[config.mk]
export PLATFORM = asap7
export DESIGN_NAME = counter_bg_param_flat
export DESIGN_NICKNAME = d
export VERILOG_FILES = /design/src/rtl/counter_bg_param_if.sv /design/src/rtl/counter_bg_param.sv /design/src/flat_wrapper.sv
export SDC_FILE = /design/constraint.sdc
export NUM_CORES = 1
export LEC_CHECK = 0
export BUFFER_PORTS_ARGS = -buffer_cell BUFx2_ASAP7_75t_R
export CORE_AREA = 1 1 5.1 5.3
export CORNER = TC
export DETAILED_ROUTE_END_ITERATION = 10
export DIE_AREA = 0 0 6.1 6.3
export GPL_ROUTABILITY_DRIVEN = 0
export MAX_ROUTING_LAYER = M5
export SETUP_SLACK_MARGIN = 20.0
export SKIP_LAST_GASP = 1
export SYNTH_ARGS = -nofsm -noshare
export SYNTH_HDL_FRONTEND = slang
export SYNTH_SLANG_ARGS = --single-unit
[constraint.sdc]
# times in ps, capacitances in fF
create_clock -name clk -period 290 [get_ports clk]
set_clock_uncertainty 15 [all_clocks]
set_input_delay 29 -clock clk [delete_from_list [all_inputs] [get_ports clk]]
set_output_delay 29 -clock clk [all_outputs]
set_load 0.5 [all_outputs]
[src/rtl/counter_bg_param_if.sv]
// rtl/counter_bg_param_if.sv - control and status bundle for counter_bg_param
interface counter_bg_param_if #(
  parameter int WIDTH = 3
);
  logic             en;
  logic             up;
  logic             mode;
  logic             load;
  logic [WIDTH-1:0] load_val;
  logic [WIDTH-1:0] count;
  logic             tc;
  logic             wrap;

  modport master (
    output en, up, mode, load, load_val,
    input  count, tc, wrap
  );

  modport slave (
    input  en, up, mode, load, load_val,
    output count, tc, wrap
  );
endinterface

[src/rtl/counter_bg_param.sv]
// rtl/counter_bg_param.sv - up/down counter with run-time binary/Gray encoded output
// Optional COUNTER_SAT_EN: saturate at the terminal value instead of wrapping.
module counter_bg_param #(
  parameter int WIDTH     = 3,
  parameter int RESET_VAL = 0
) (
  input  logic               clk,
  input  logic               reset,
  counter_bg_param_if.slave  bus
);

  localparam logic [WIDTH-1:0] IDX_MAX = {WIDTH{1'b1}};
  localparam logic [WIDTH-1:0] IDX_RST = WIDTH'(RESET_VAL);
  localparam logic [WIDTH-1:0] ONE     = WIDTH'(1);

  logic [WIDTH-1:0] idx;
  logic [WIDTH-1:0] idx_next;
  logic             wrap_next;
  logic             tc_int;
  logic [WIDTH-1:0] count_q;
  logic             wrap_q;

  function automatic logic [WIDTH-1:0] enc(input logic [WIDTH-1:0] x, input logic gray);
    return gray ? (x ^ (x >> 1)) : x;
  endfunction

  assign tc_int = bus.up ? (idx == IDX_MAX) : (idx == '0);

  always_comb begin
    idx_next  = idx;
    wrap_next = 1'b0;
    if (bus.load) begin
      idx_next = bus.load_val;
    end else if (bus.en) begin
`ifdef COUNTER_SAT_EN
      // At the terminal value the index parks; wrap can never fire.
      if (!tc_int) begin
        idx_next = bus.up ? (idx + ONE) : (idx - ONE);
      end
`else
      idx_next  = bus.up ? (idx + ONE) : (idx - ONE);
      wrap_next = tc_int;
`endif
    end
  end

  // count is re-encoded from the next index every edge, so a mode change alone
  // re-encodes the current position without moving it.
  always_ff @(posedge clk) begin
    if (reset) begin
      idx     <= IDX_RST;
      count_q <= enc(IDX_RST, bus.mode);
      wrap_q  <= 1'b0;
    end else begin
      idx     <= idx_next;
      count_q <= enc(idx_next, bus.mode);
      wrap_q  <= wrap_next;
    end
  end

  assign bus.count = count_q;
  assign bus.wrap  = wrap_q;
  assign bus.tc    = tc_int;

endmodule

[src/flat_wrapper.sv]
// flat-port wrapper written by rule: the top's interface ports become plain ports
module counter_bg_param_flat 
#(
  parameter int WIDTH     = 3,
  parameter int RESET_VAL = 0
)
  (clk, reset, bus_en, bus_up, bus_mode, bus_load, bus_load_val, bus_count, bus_tc, bus_wrap);
  counter_bg_param_if #(.WIDTH(WIDTH)) bus_i ();
  input  logic clk;
  input  logic reset;
  input wire logic [$bits(bus_i.en)-1:0] bus_en;
  input wire logic [$bits(bus_i.up)-1:0] bus_up;
  input wire logic [$bits(bus_i.mode)-1:0] bus_mode;
  input wire logic [$bits(bus_i.load)-1:0] bus_load;
  input wire logic [$bits(bus_i.load_val)-1:0] bus_load_val;
  output wire logic [$bits(bus_i.count)-1:0] bus_count;
  output wire logic [$bits(bus_i.tc)-1:0] bus_tc;
  output wire logic [$bits(bus_i.wrap)-1:0] bus_wrap;
  assign bus_i.en = bus_en;
  assign bus_i.up = bus_up;
  assign bus_i.mode = bus_mode;
  assign bus_i.load = bus_load;
  assign bus_i.load_val = bus_load_val;
  assign bus_count = bus_i.count;
  assign bus_tc = bus_i.tc;
  assign bus_wrap = bus_i.wrap;
  counter_bg_param #(.WIDTH(WIDTH), .RESET_VAL(RESET_VAL)) u_core (.clk(clk), .reset(reset), .bus(bus_i));
endmodule
==> impl_metrics.yaml, run 1 <==
run_status:
  status: "complete, no violations"
clocking:
  clock-sinks: 6
  cts_tree: "done"
  cts-htree-levels: 1
  cts_buffers: 3
  clk_path_buf_depth: 2
  clkTransAtPathRegs_ps: 14
  root_buffer: "BUFx2"
  post-cts-setup-buffers: 0
  insertion_delay_ps: 36
sta:
  slew_headroom: 0.835
  fmax_mhz: 4030
  layout_min_cycle_time_ps: 248
  tightest_slew_ps: 52.7
  finalSetupTns_ps: 0
  fin_hold_ws_ps: 4.83
  setup_viol: 0
  slew_violations: 0
  rsz0062_at_grt: "no"
  finalCritPeriodShare: 0.855
  hold_violations: 0
worst_setup_path:
  r2r_slack_ps: 42
  path_delay_family: "simple AND/OR/NAND/NOR gates"
  path_buf_inv: 0
  cpMaxStageDelayCell: "DFFHQNx1"
  endpoint_kind: "register"
  start_kind: "register"
  max_stage_delay_ps: 70
  crit_chain: "XNOR2x1 -> OR4x1 -> AND4x2 -> AND4x1 -> AO21x2"
  arrival_ps: 259
  crit_fanout: 5
  required_ps: 301
  critPathKind: "reg2reg"
detailed_routing:
  ant_nets: 0
  vias: 491
  wl_per_cell_um: 1.10
  wirelength_um: 108
  drt_iter0_markers: 7
  dr.pass1.iters: 2
  drc: 0
  via_per_inst: 5.01
logic_synthesis:
  yosysWarnings: 1
  synth_cells: 53
  synth_nets: 62
  synth-seq-area-share: 0.284
  ys_ff_latch: 6
  netlist_area_sq_um: 6.15
  synth_cell_types: 22
  syn_avg_cell_area_sq_um: 0.116
layout:
  multi_input_area_sq_um: 3.69
  drive_above_1_share: 0.412
  layout.nets: 79
  area_delta_synth_final_pct: 31.7
  fin_area_sq_um: 8.11
  seq_area_sq_um: 1.75
  diodes: 0
  n_fill_cell: 104
  instances_no_fill: 98
floorplan:
  fp.dieArea_sq_um: 38.4
  io_pins: 14
  die_h_um: 6.30
  core_area_sq_um: 16.4
  core.rowCount: 15
  dieWidth_um: 6.10
  initial_core_util: 0.375
place:
  dpl.hpwl_um: 93.1
  place_inst: 94
  port-buffer-count: 13
  placed_area_sq_um: 7.81
grt:
  grt_pass1_wl_um: 183
  grt_max_degree: 9
  gr-usage-all-layers: 0.0513
  grt_pass1_vias: 487
  overflow: 0
pwr:
  power_leakage_nw: 5.87
  ir_drop_mv: 1.70
  power_density_nw_per_um2: 8540
hold_path:
  hold_path.class: "in2reg"
run:
  cap_violations: 0
[synthesized netlist by cell type]
| master | n | share of area |
|---|---|---|
| AO21x2 | 2 | 0.033 |
| AND2x2 | 1 | 0.014 |
| OR4x1 | 3 | 0.050 |
| XNOR2x1 | 1 | 0.028 |
| NAND2x1 | 3 | 0.043 |
| OR3x1 | 2 | 0.028 |
| AND5x2 | 1 | 0.047 |
| XOR2x2 | 1 | 0.026 |
| AND4x1 | 5 | 0.083 |
| AND4x2 | 1 | 0.019 |
| AND3x1 | 3 | 0.043 |
| DFFHQNx1 | 6 | 0.28 |
| INVx2 | 2 | 0.019 |
| NOR2x1 | 2 | 0.028 |
| INVx1 | 10 | 0.071 |
| BUFx3 | 1 | 0.014 |
| OAI21x1 | 2 | 0.038 |
| OA21x2 | 2 | 0.033 |
| NAND3x1 | 2 | 0.052 |
| BUFx2 | 1 | 0.012 |
| OR2x2 | 1 | 0.014 |
| OR5x1 | 1 | 0.019 |
[final timing paths]
path / startpoint / to / depth (start not counted)
setup / recovery: u_core.idx[0] / u_core.bus.count[0] / 5
hold / removal: bus_en / u_core.bus.wrap / 2
setup reg to reg: u_core.idx[0] / u_core.bus.count[0] / 5
hold reg to reg: u_core.idx[1] / u_core.idx[1] / 2
[worst register-to-register path, delay by kind of cell, from the launching register on]
family                    cells  stage delay (ps)
AOI/OAI and AO/OA             1               17
DFF                           1               70
xor gates and xnor gates      1               35
and+or+nand+nor               3              102
[cell usage in the layout, fill, tap and decap left out, types with 2 or more instances in the layout]
| master | n |
|---|---|
| BUFx2 | 17 |
| INVx1 | 10 |
| DFFHQNx1 | 6 |
| AND4x1 | 5 |
| OR4x1 | 3 |
| NAND2x1 | 3 |
| AND3x1 | 3 |
| INVx2 | 2 |
| OR3x1 | 2 |
| OAI21x1 | 2 |
| OA21x2 | 2 |
| NAND3x1 | 2 |
| NOR2x1 | 2 |
| AO21x2 | 2 |
[kinds of logic (layout without fill, tap and decap cells)]
family | after synthesis | count (layout) | synth area share
flip-flops | 6 | 6 | 0.284
AO/OA/AOI/OAI | 6 | 6 | 0.104
XOR/XNOR | 2 | 2 | 0.0545
buffers and inverters | 14 | 29 | 0.116
AND/OR/NAND/NOR | 25 | 25 | 0.441
[cell type report]
type                    count  share of cell area
well taps                  30               0.108
repair buffers             14               0.126
inverters                  12              0.0683
flip-flops and latches      6               0.216
multi-input cells          33               0.455
clock buffers               3              0.0270
[flip-flops by register name, indices dropped and copies added, names as in the netlist]
register	flops
u_core.idx	2
u_core.bus.count	3
u_core.bus.wrap	1
[stage by stage]
| stage | util | worst slack (ps) | total power [mW] |
|---|---|---|---|
| 3_3_place_gp | 0.476 | 39.6 | 0.0498 |
| 2_1_floorplan | - | 46.7 | 0.0445 |
| 5_1_grt | 0.494 | 33.6 | 0.0718 |
| 6_report | 0.494 | 42.1 | 0.0692 |
| 3_5_place_dp | 0.476 | 38.9 | 0.0499 |
| 4_1_cts | 0.494 | 41.6 | 0.0695 |
[layer usage]
metal,vias up,track usage,routed length (um)
M6,0,-,0
M7,-,-,0
M2,255,0.0821,45
M4,10,0.0241,8
M3,16,0.0667,47
M5,0,0.0239,7
M1,210,-,-
[timing repair]
| action | CTS | global route |
|---|---|---|
| resized for setup | 0 | 0 |
| hold endpoints to repair | 1 | 0 |
| hold buffers | 1 | 0 |
[power breakdown]
group | internal, mW | switching (mW) | leakage, nW
registers | 0.0274 | 0.00186 | 1.36
logic | 0.0107 | 0.00935 | 4.31
clock network | 0.0105 | 0.00935 | 0.205
total | 0.0486 | 0.0206 | 5.87
No activity file was read; power rests on OpenSTA's default activity.
==> run 2: changes to the inputs <==
- ABC_AREA: unset -> 1
- PLACE_DENSITY: unset -> 0.71
==> run 2 against run 1 <==
- synthesized cell count rose by 25%
- final cell count increased by 13%
- maximum frequency grew 0.78%
- register-to-register slack improved by 8 ps
- die area unchanged
- hold slack gained 1.4 ps
- sequential power is essentially flat
- largest cell class unchanged
- largest power group unchanged
==> impl_metrics.yaml, run 2 <==
run_status:
  status: "complete, no violations"
layout:
  final_cell_mix: "BUFx2, INVx1, AOI21x1"
  final_common_cell: "BUFx2"
  diodes: 0
  n_fill_cell: 96
  area_delta_synth_final_pct: 25.2
  drive_above_1_share: 0.358
  largest_reg_flops: 3
  utilization: 0.573
  layout.nets: 92
sta:
  layout_min_cycle_time_ps: 246
  slew_headroom: 0.745
  setup_viol: 0
  fmax_mhz: 4070
  finalCritPeriodShare: 0.848
  fin_hold_ws_ps: 6.21
  tightest_slew_ps: 81.6
  finalSetupTns_ps: 0
  slew_violations: 0
  rsz0062_at_grt: "no"
  hold_violations: 0
worst_setup_path:
  endpoint_kind: "primary output"
  start_kind: "register"
  crit_fanout: 4
  required_ps: 246
  arrival_ps: 202
  critPathKind: "reg2out"
clocking:
  cts_buffers: 3
  insertion_delay_ps: 36
  clk_path_buf_depth: 2
  cts_tree: "done"
  clock-sinks: 6
  root_buffer: "BUFx2"
  cts-htree-levels: 1
  clkTransAtPathRegs_ps: 13
grt:
  grt_max_degree: 7
  grt_pass1_wl_um: 212
  gr-usage-all-layers: 0.0589
  grt_pass1_vias: 543
  overflow: 0
place:
  port-buffer-count: 13
  dpl.hpwl_um: 103
detailed_routing:
  wirelength_um: 118
  vias: 562
  drc: 0
  drt_iter0_markers: 2
  via_per_inst: 5.06
  ant_nets: 0
  wl_per_cell_um: 1.06
  dr.pass1.iters: 2
floorplan:
  initial_core_util: 0.458
  die_h_um: 6.30
  core.rowCount: 15
  io_pins: 14
  core_area_sq_um: 16.4
  fp.dieArea_sq_um: 38.4
  dieWidth_um: 6.10
logic_synthesis:
  ys.flop_type: "DFFHQNx1"
  syn_avg_cell_area_sq_um: 0.114
  ys_top_cells_by_area: "DFFHQNx1, AOI21x1, OAI21x1"
  yosysWarnings: 1
  netlist_area_sq_um: 7.51
  synth_nets: 75
  ys_ff_latch: 6
  async_reset_ff_frac: 0
  synthTopCellsByCount: "INVx1, AOI21x1, NOR2x1, DFFHQNx1, OAI21x1"
  synth-seq-area-share: 0.233
  synth_cell_types: 20
  synth_top_cell_by_area: "DFFHQNx1"
  synth_cells: 66
  synth_top_area_frac: 0.233
  yosysMostFrequentCell: "INVx1"
run:
  cap_violations: 0
hold_path:
  hold_path.class: "in2reg"
pwr:
  ir_drop_mv: 2.20
  power_density_nw_per_um2: 8010
  power_leakage_nw: 6.77
## run 2: cell types whose count changed in the layout (fill, tap and decap cells not counted), moves of 2 or more
| cell | before | now |
|---|---|---|
| AND4x1 | 5 | 1 |
| INVx1 | 10 | 12 |
| AND2x2 | 1 | 3 |
| AO21x2 | 2 | 0 |
| AO21x1 | 0 | 2 |
| OA21x2 | 2 | 0 |
| OAI21x1 | 2 | 6 |
| AOI21x1 | 0 | 8 |
| OR3x1 | 2 | 0 |
| OR4x1 | 3 | 0 |
| NAND2x2 | 0 | 3 |
| NOR2x1 | 2 | 7 |
## run 2: kinds of logic (layout without fill, tap and decap cells)
| family | Yosys count | after routing | share of synthesized area |
|---|---|---|---|
| buffers and inverters | 18 | 33 | 0.138 |
| and+or+nand+nor | 23 | 23 | 0.322 |
| AOI/OAI and AO/OA | 17 | 17 | 0.264 |
| xor gates and xnor gates | 2 | 2 | 0.0427 |
| DFF | 6 | 6 | 0.233 |
## run 2: layout make-up
class / count / area [sq um] / share of cell area
clock buffers: 3 / 0.219 / 0.0233
repair buffers: 15 / 1.11 / 0.118
flip-flops and latches: 6 / 1.75 / 0.186
well taps: 30 / 0.875 / 0.0930
inverters: 15 / 0.729 / 0.0775
multi-input cells: 42 / 4.72 / 0.502
## run 2: worst paths after layout
path | depth (start not counted) | end | slack (ps) | from
setup / recovery | 4 | bus_tc | 44 | u_core.bus.count[2]
hold / removal | 3 | u_core.bus.count[0] | 6 | bus_mode
setup reg to reg | 8 | u_core.bus.count[1] | 50 | u_core.idx[1]
hold reg to reg | 3 | u_core.bus.count[2] | 80 | u_core.bus.count[2]
## run 2: what timing repair did
action / in CTS / in global routing
setup endpoints to repair: 0 / 1
endpoints found under the hold margin: 1 / 0
setup buffers: 0 / 1
resized for setup: 0 / 0
hold buffers: 1 / 0
## run 2: layer usage
layer / vias to the layer above / routed length, um / global-route usage
M6: 0 / 0 / -
M3: 25 / 53 / 0.0806
M5: 0 / 10 / 0.0370
M4: 13 / 8 / 0.0161
M1: 235 / - / -
M2: 289 / 46 / 0.0906
M7: - / 0 / -
## run 2: worst max-delay path: stages, from the launching register on
cell	delay [ps]
DFFHQNx1	70
INVx2	24
AND3x1	28
AO21x1	23
BUFx2	20
## run 2: power by group
group          internal, mW  total, mW  switching (mW)  leakage [nW]
clock network        0.0105     0.0198         0.00932         0.205
logic                0.0114     0.0263          0.0149          5.21
registers            0.0272     0.0292         0.00193          1.36
## run 2: metrics by stage
step	power (mW)	worst slack (ps)	instance area (sq um)	instances
final	0.0753	44.0	9.40	111
after global routing	0.0785	38.1	9.40	111
after CTS	0.0752	23.2	9.32	110
after detailed placement	0.0556	45.4	9.03	106
after global placement	0.0554	48.5	9.03	106
after floorplan	0.0505	60.8	7.51	66
==> run 3: changes to the inputs <==
- clock period: 290 -> 240 ps (I/O delays scaled with it)
==> run 3 against run 2 <==
- flip-flop and latch count did not move
- final cell count rose by 4.5%
- global-route usage grew 0.47 points
- largest cell class unchanged
==> impl_metrics.yaml, run 3 (synthesis results as in run 2) <==
run_status:
  status: "complete, no violations"
worst_setup_path:
  path_common_cell: "NAND2x2"
  start_kind: "register"
  cpMaxStageDelayCell: "DFFHQNx1"
  critPathKind: "reg2reg"
  r2r-start: "u_core.idx[0]"
  worstRegToRegCells: 8
  max_stage_delay_ps: 54
  required_ps: 248
  endpoint_kind: "register"
  setup.worst_path.end: "u_core.bus.count[1]"
  rr_endpoint: "u_core.bus.count[1]"
  crit_chain: "BUFx3 -> XOR2x2 -> NAND3x1 -> INVx2 -> OAI21x1 -> AOI21x1 -> NAND2x2 -> NAND2x2"
  crit_fanout: 4
  path_buf_inv: 2
  arrival_ps: 243
  critPathLaunch: "u_core.idx[0]"
  r2r_slack_ps: 5
  path_delay_family: "flip-flops"
  critical_path_depth: 8
pwr:
  p_comb_frac: 0.383
  swShare: 0.333
  ir_drop_mv: 2.85
  pwr-share-seq: 0.375
  p_clk_frac: 0.242
  switchingPower_mw: 0.0308
  intPower_mw: 0.0616
  power_leakage_nw: 7.45
  power_density_nw_per_um2: 9390
detailed_routing:
  wirelength_um: 123
  wl_per_cell_um: 1.06
  ant_nets: 0
  drc: 0
  dr.pass1.iters: 2
  via_per_inst: 4.84
  drt_iter0_markers: 4
  vias: 562
floorplan:
  io_pins: 14
  dieWidth_um: 6.10
  die_h_um: 6.30
  fp.dieArea_sq_um: 38.4
  core_area_sq_um: 16.4
  initial_core_util: 0.458
  core.rowCount: 15
hold_path:
  hold_path.class: "in2reg"
sta:
  finalCritPeriodShare: 0.981
  tightest_slew_ps: 52.4
  fmax_mhz: 4250
  slew_headroom: 0.836
  hold_violations: 0
  rsz0062_at_grt: "yes"
  setup_viol: 0
  finalSetupTns_ps: 0
  layout_min_cycle_time_ps: 235
  slew_violations: 0
clocking:
  clock-sinks: 6
  clkTransAtPathRegs_ps: 12
  root_buffer: "BUFx2"
  cts-htree-levels: 1
  clk_path_buf_depth: 2
  cts_tree: "done"
  insertion_delay_ps: 35
  cts_buffers: 3
layout:
  area_delta_synth_final_pct: 31.1
  drive_above_1_share: 0.395
  largest_reg_flops: 3
  final_cell_mix: "BUFx2, INVx1, AOI21x1"
  layout.nets: 97
  utilization: 0.600
  final_common_cell: "BUFx2"
  diodes: 0
grt:
  grt_pass1_vias: 600
  overflow: 0
  grt_pass1_wl_um: 241
  grt_max_degree: 7
  gr-usage-all-layers: 0.0636
run:
  cap_violations: 0
place:
  port-buffer-count: 13
  dpl.hpwl_um: 105
[run 3: changes by cell type in the layout (fill, tap and decap cells not counted), sizes merged]
cell and change:
BUF +5
[run 3: per-stage QoR]
step	cell area, sq um	std cells	hold WS [ps]	setup slack [ps]	power [mW]
floorplan	7.51	66	7.53	10.8	0.0610
global placement	9.20	108	33.9	3.24	0.0680
detailed placement	9.20	108	33.5	2.10	0.0683
CTS	9.75	115	2.71	3.63	0.0925
global route	9.84	116	3.58	-4.47	0.0967
finish	9.84	116	2.95	4.60	0.0924
[run 3: worst min path at each step]
stage,from,to,cells after the start
after floorplan,reset,u_core.bus.count[2],1
after global placement,reset,u_core.bus.count[2],2
after detailed placement,reset,u_core.bus.count[2],2
after CTS,bus_mode,u_core.bus.count[0],3
after global routing,bus_mode,u_core.bus.count[0],3
final,bus_mode,u_core.bus.count[0],3
[run 3: worst register-to-register path, stage delays in order (launching register included)]
cell	delay [ps]
DFFHQNx1	54
BUFx3	27
XOR2x2	37
NAND3x1	16
INVx2	10
OAI21x1	13
AOI21x1	24
NAND2x2	14
NAND2x2	13
[run 3: layout make-up]
class | count | area, sq um
timing repair buffer | 20 | 1.55
multi-input combinational | 42 | 4.72
clock buffer | 3 | 0.219
fill | 113 | 6.56
inverter | 15 | 0.729
tap | 30 | 0.875
sequential | 6 | 1.75
[run 3: power groups by stage]
| stage | logic, mW | registers (mW) | clock network, mW |
|---|---|---|---|
| after floorplan | 0.0255 | 0.0355 | 0 |
| after global placement | 0.0322 | 0.0359 | 0 |
| after detailed placement | 0.0325 | 0.0358 | 0 |
| after CTS | 0.0352 | 0.0346 | 0.0228 |
| after global routing | 0.0376 | 0.0346 | 0.0245 |
| final | 0.0354 | 0.0346 | 0.0224 |
[run 3: repair_timing]
action | CTS | global route
pin swaps | 1 | 1
hold buffers | 1 | 0
setup buffers | 3 | 1
endpoints found under the hold margin | 3 | 0
gates resized for setup | 0 | 0
endpoints found under the setup margin | 4 | 4
[run 3: per-layer routing]
| layer | vias to the layer above | GRT usage | wire (um) | share of wire |
|---|---|---|---|---|
| M7 | - | - | 0 | 0 |
| M2 | 285 | 0.0977 | 44 | 0.36 |
| M3 | 24 | 0.0968 | 61 | 0.50 |
| M6 | 0 | - | 0 | 0 |
| M1 | 245 | - | - | - |
| M5 | 0 | 0.0196 | 7 | 0.057 |
| M4 | 8 | 0.0252 | 9 | 0.073 |
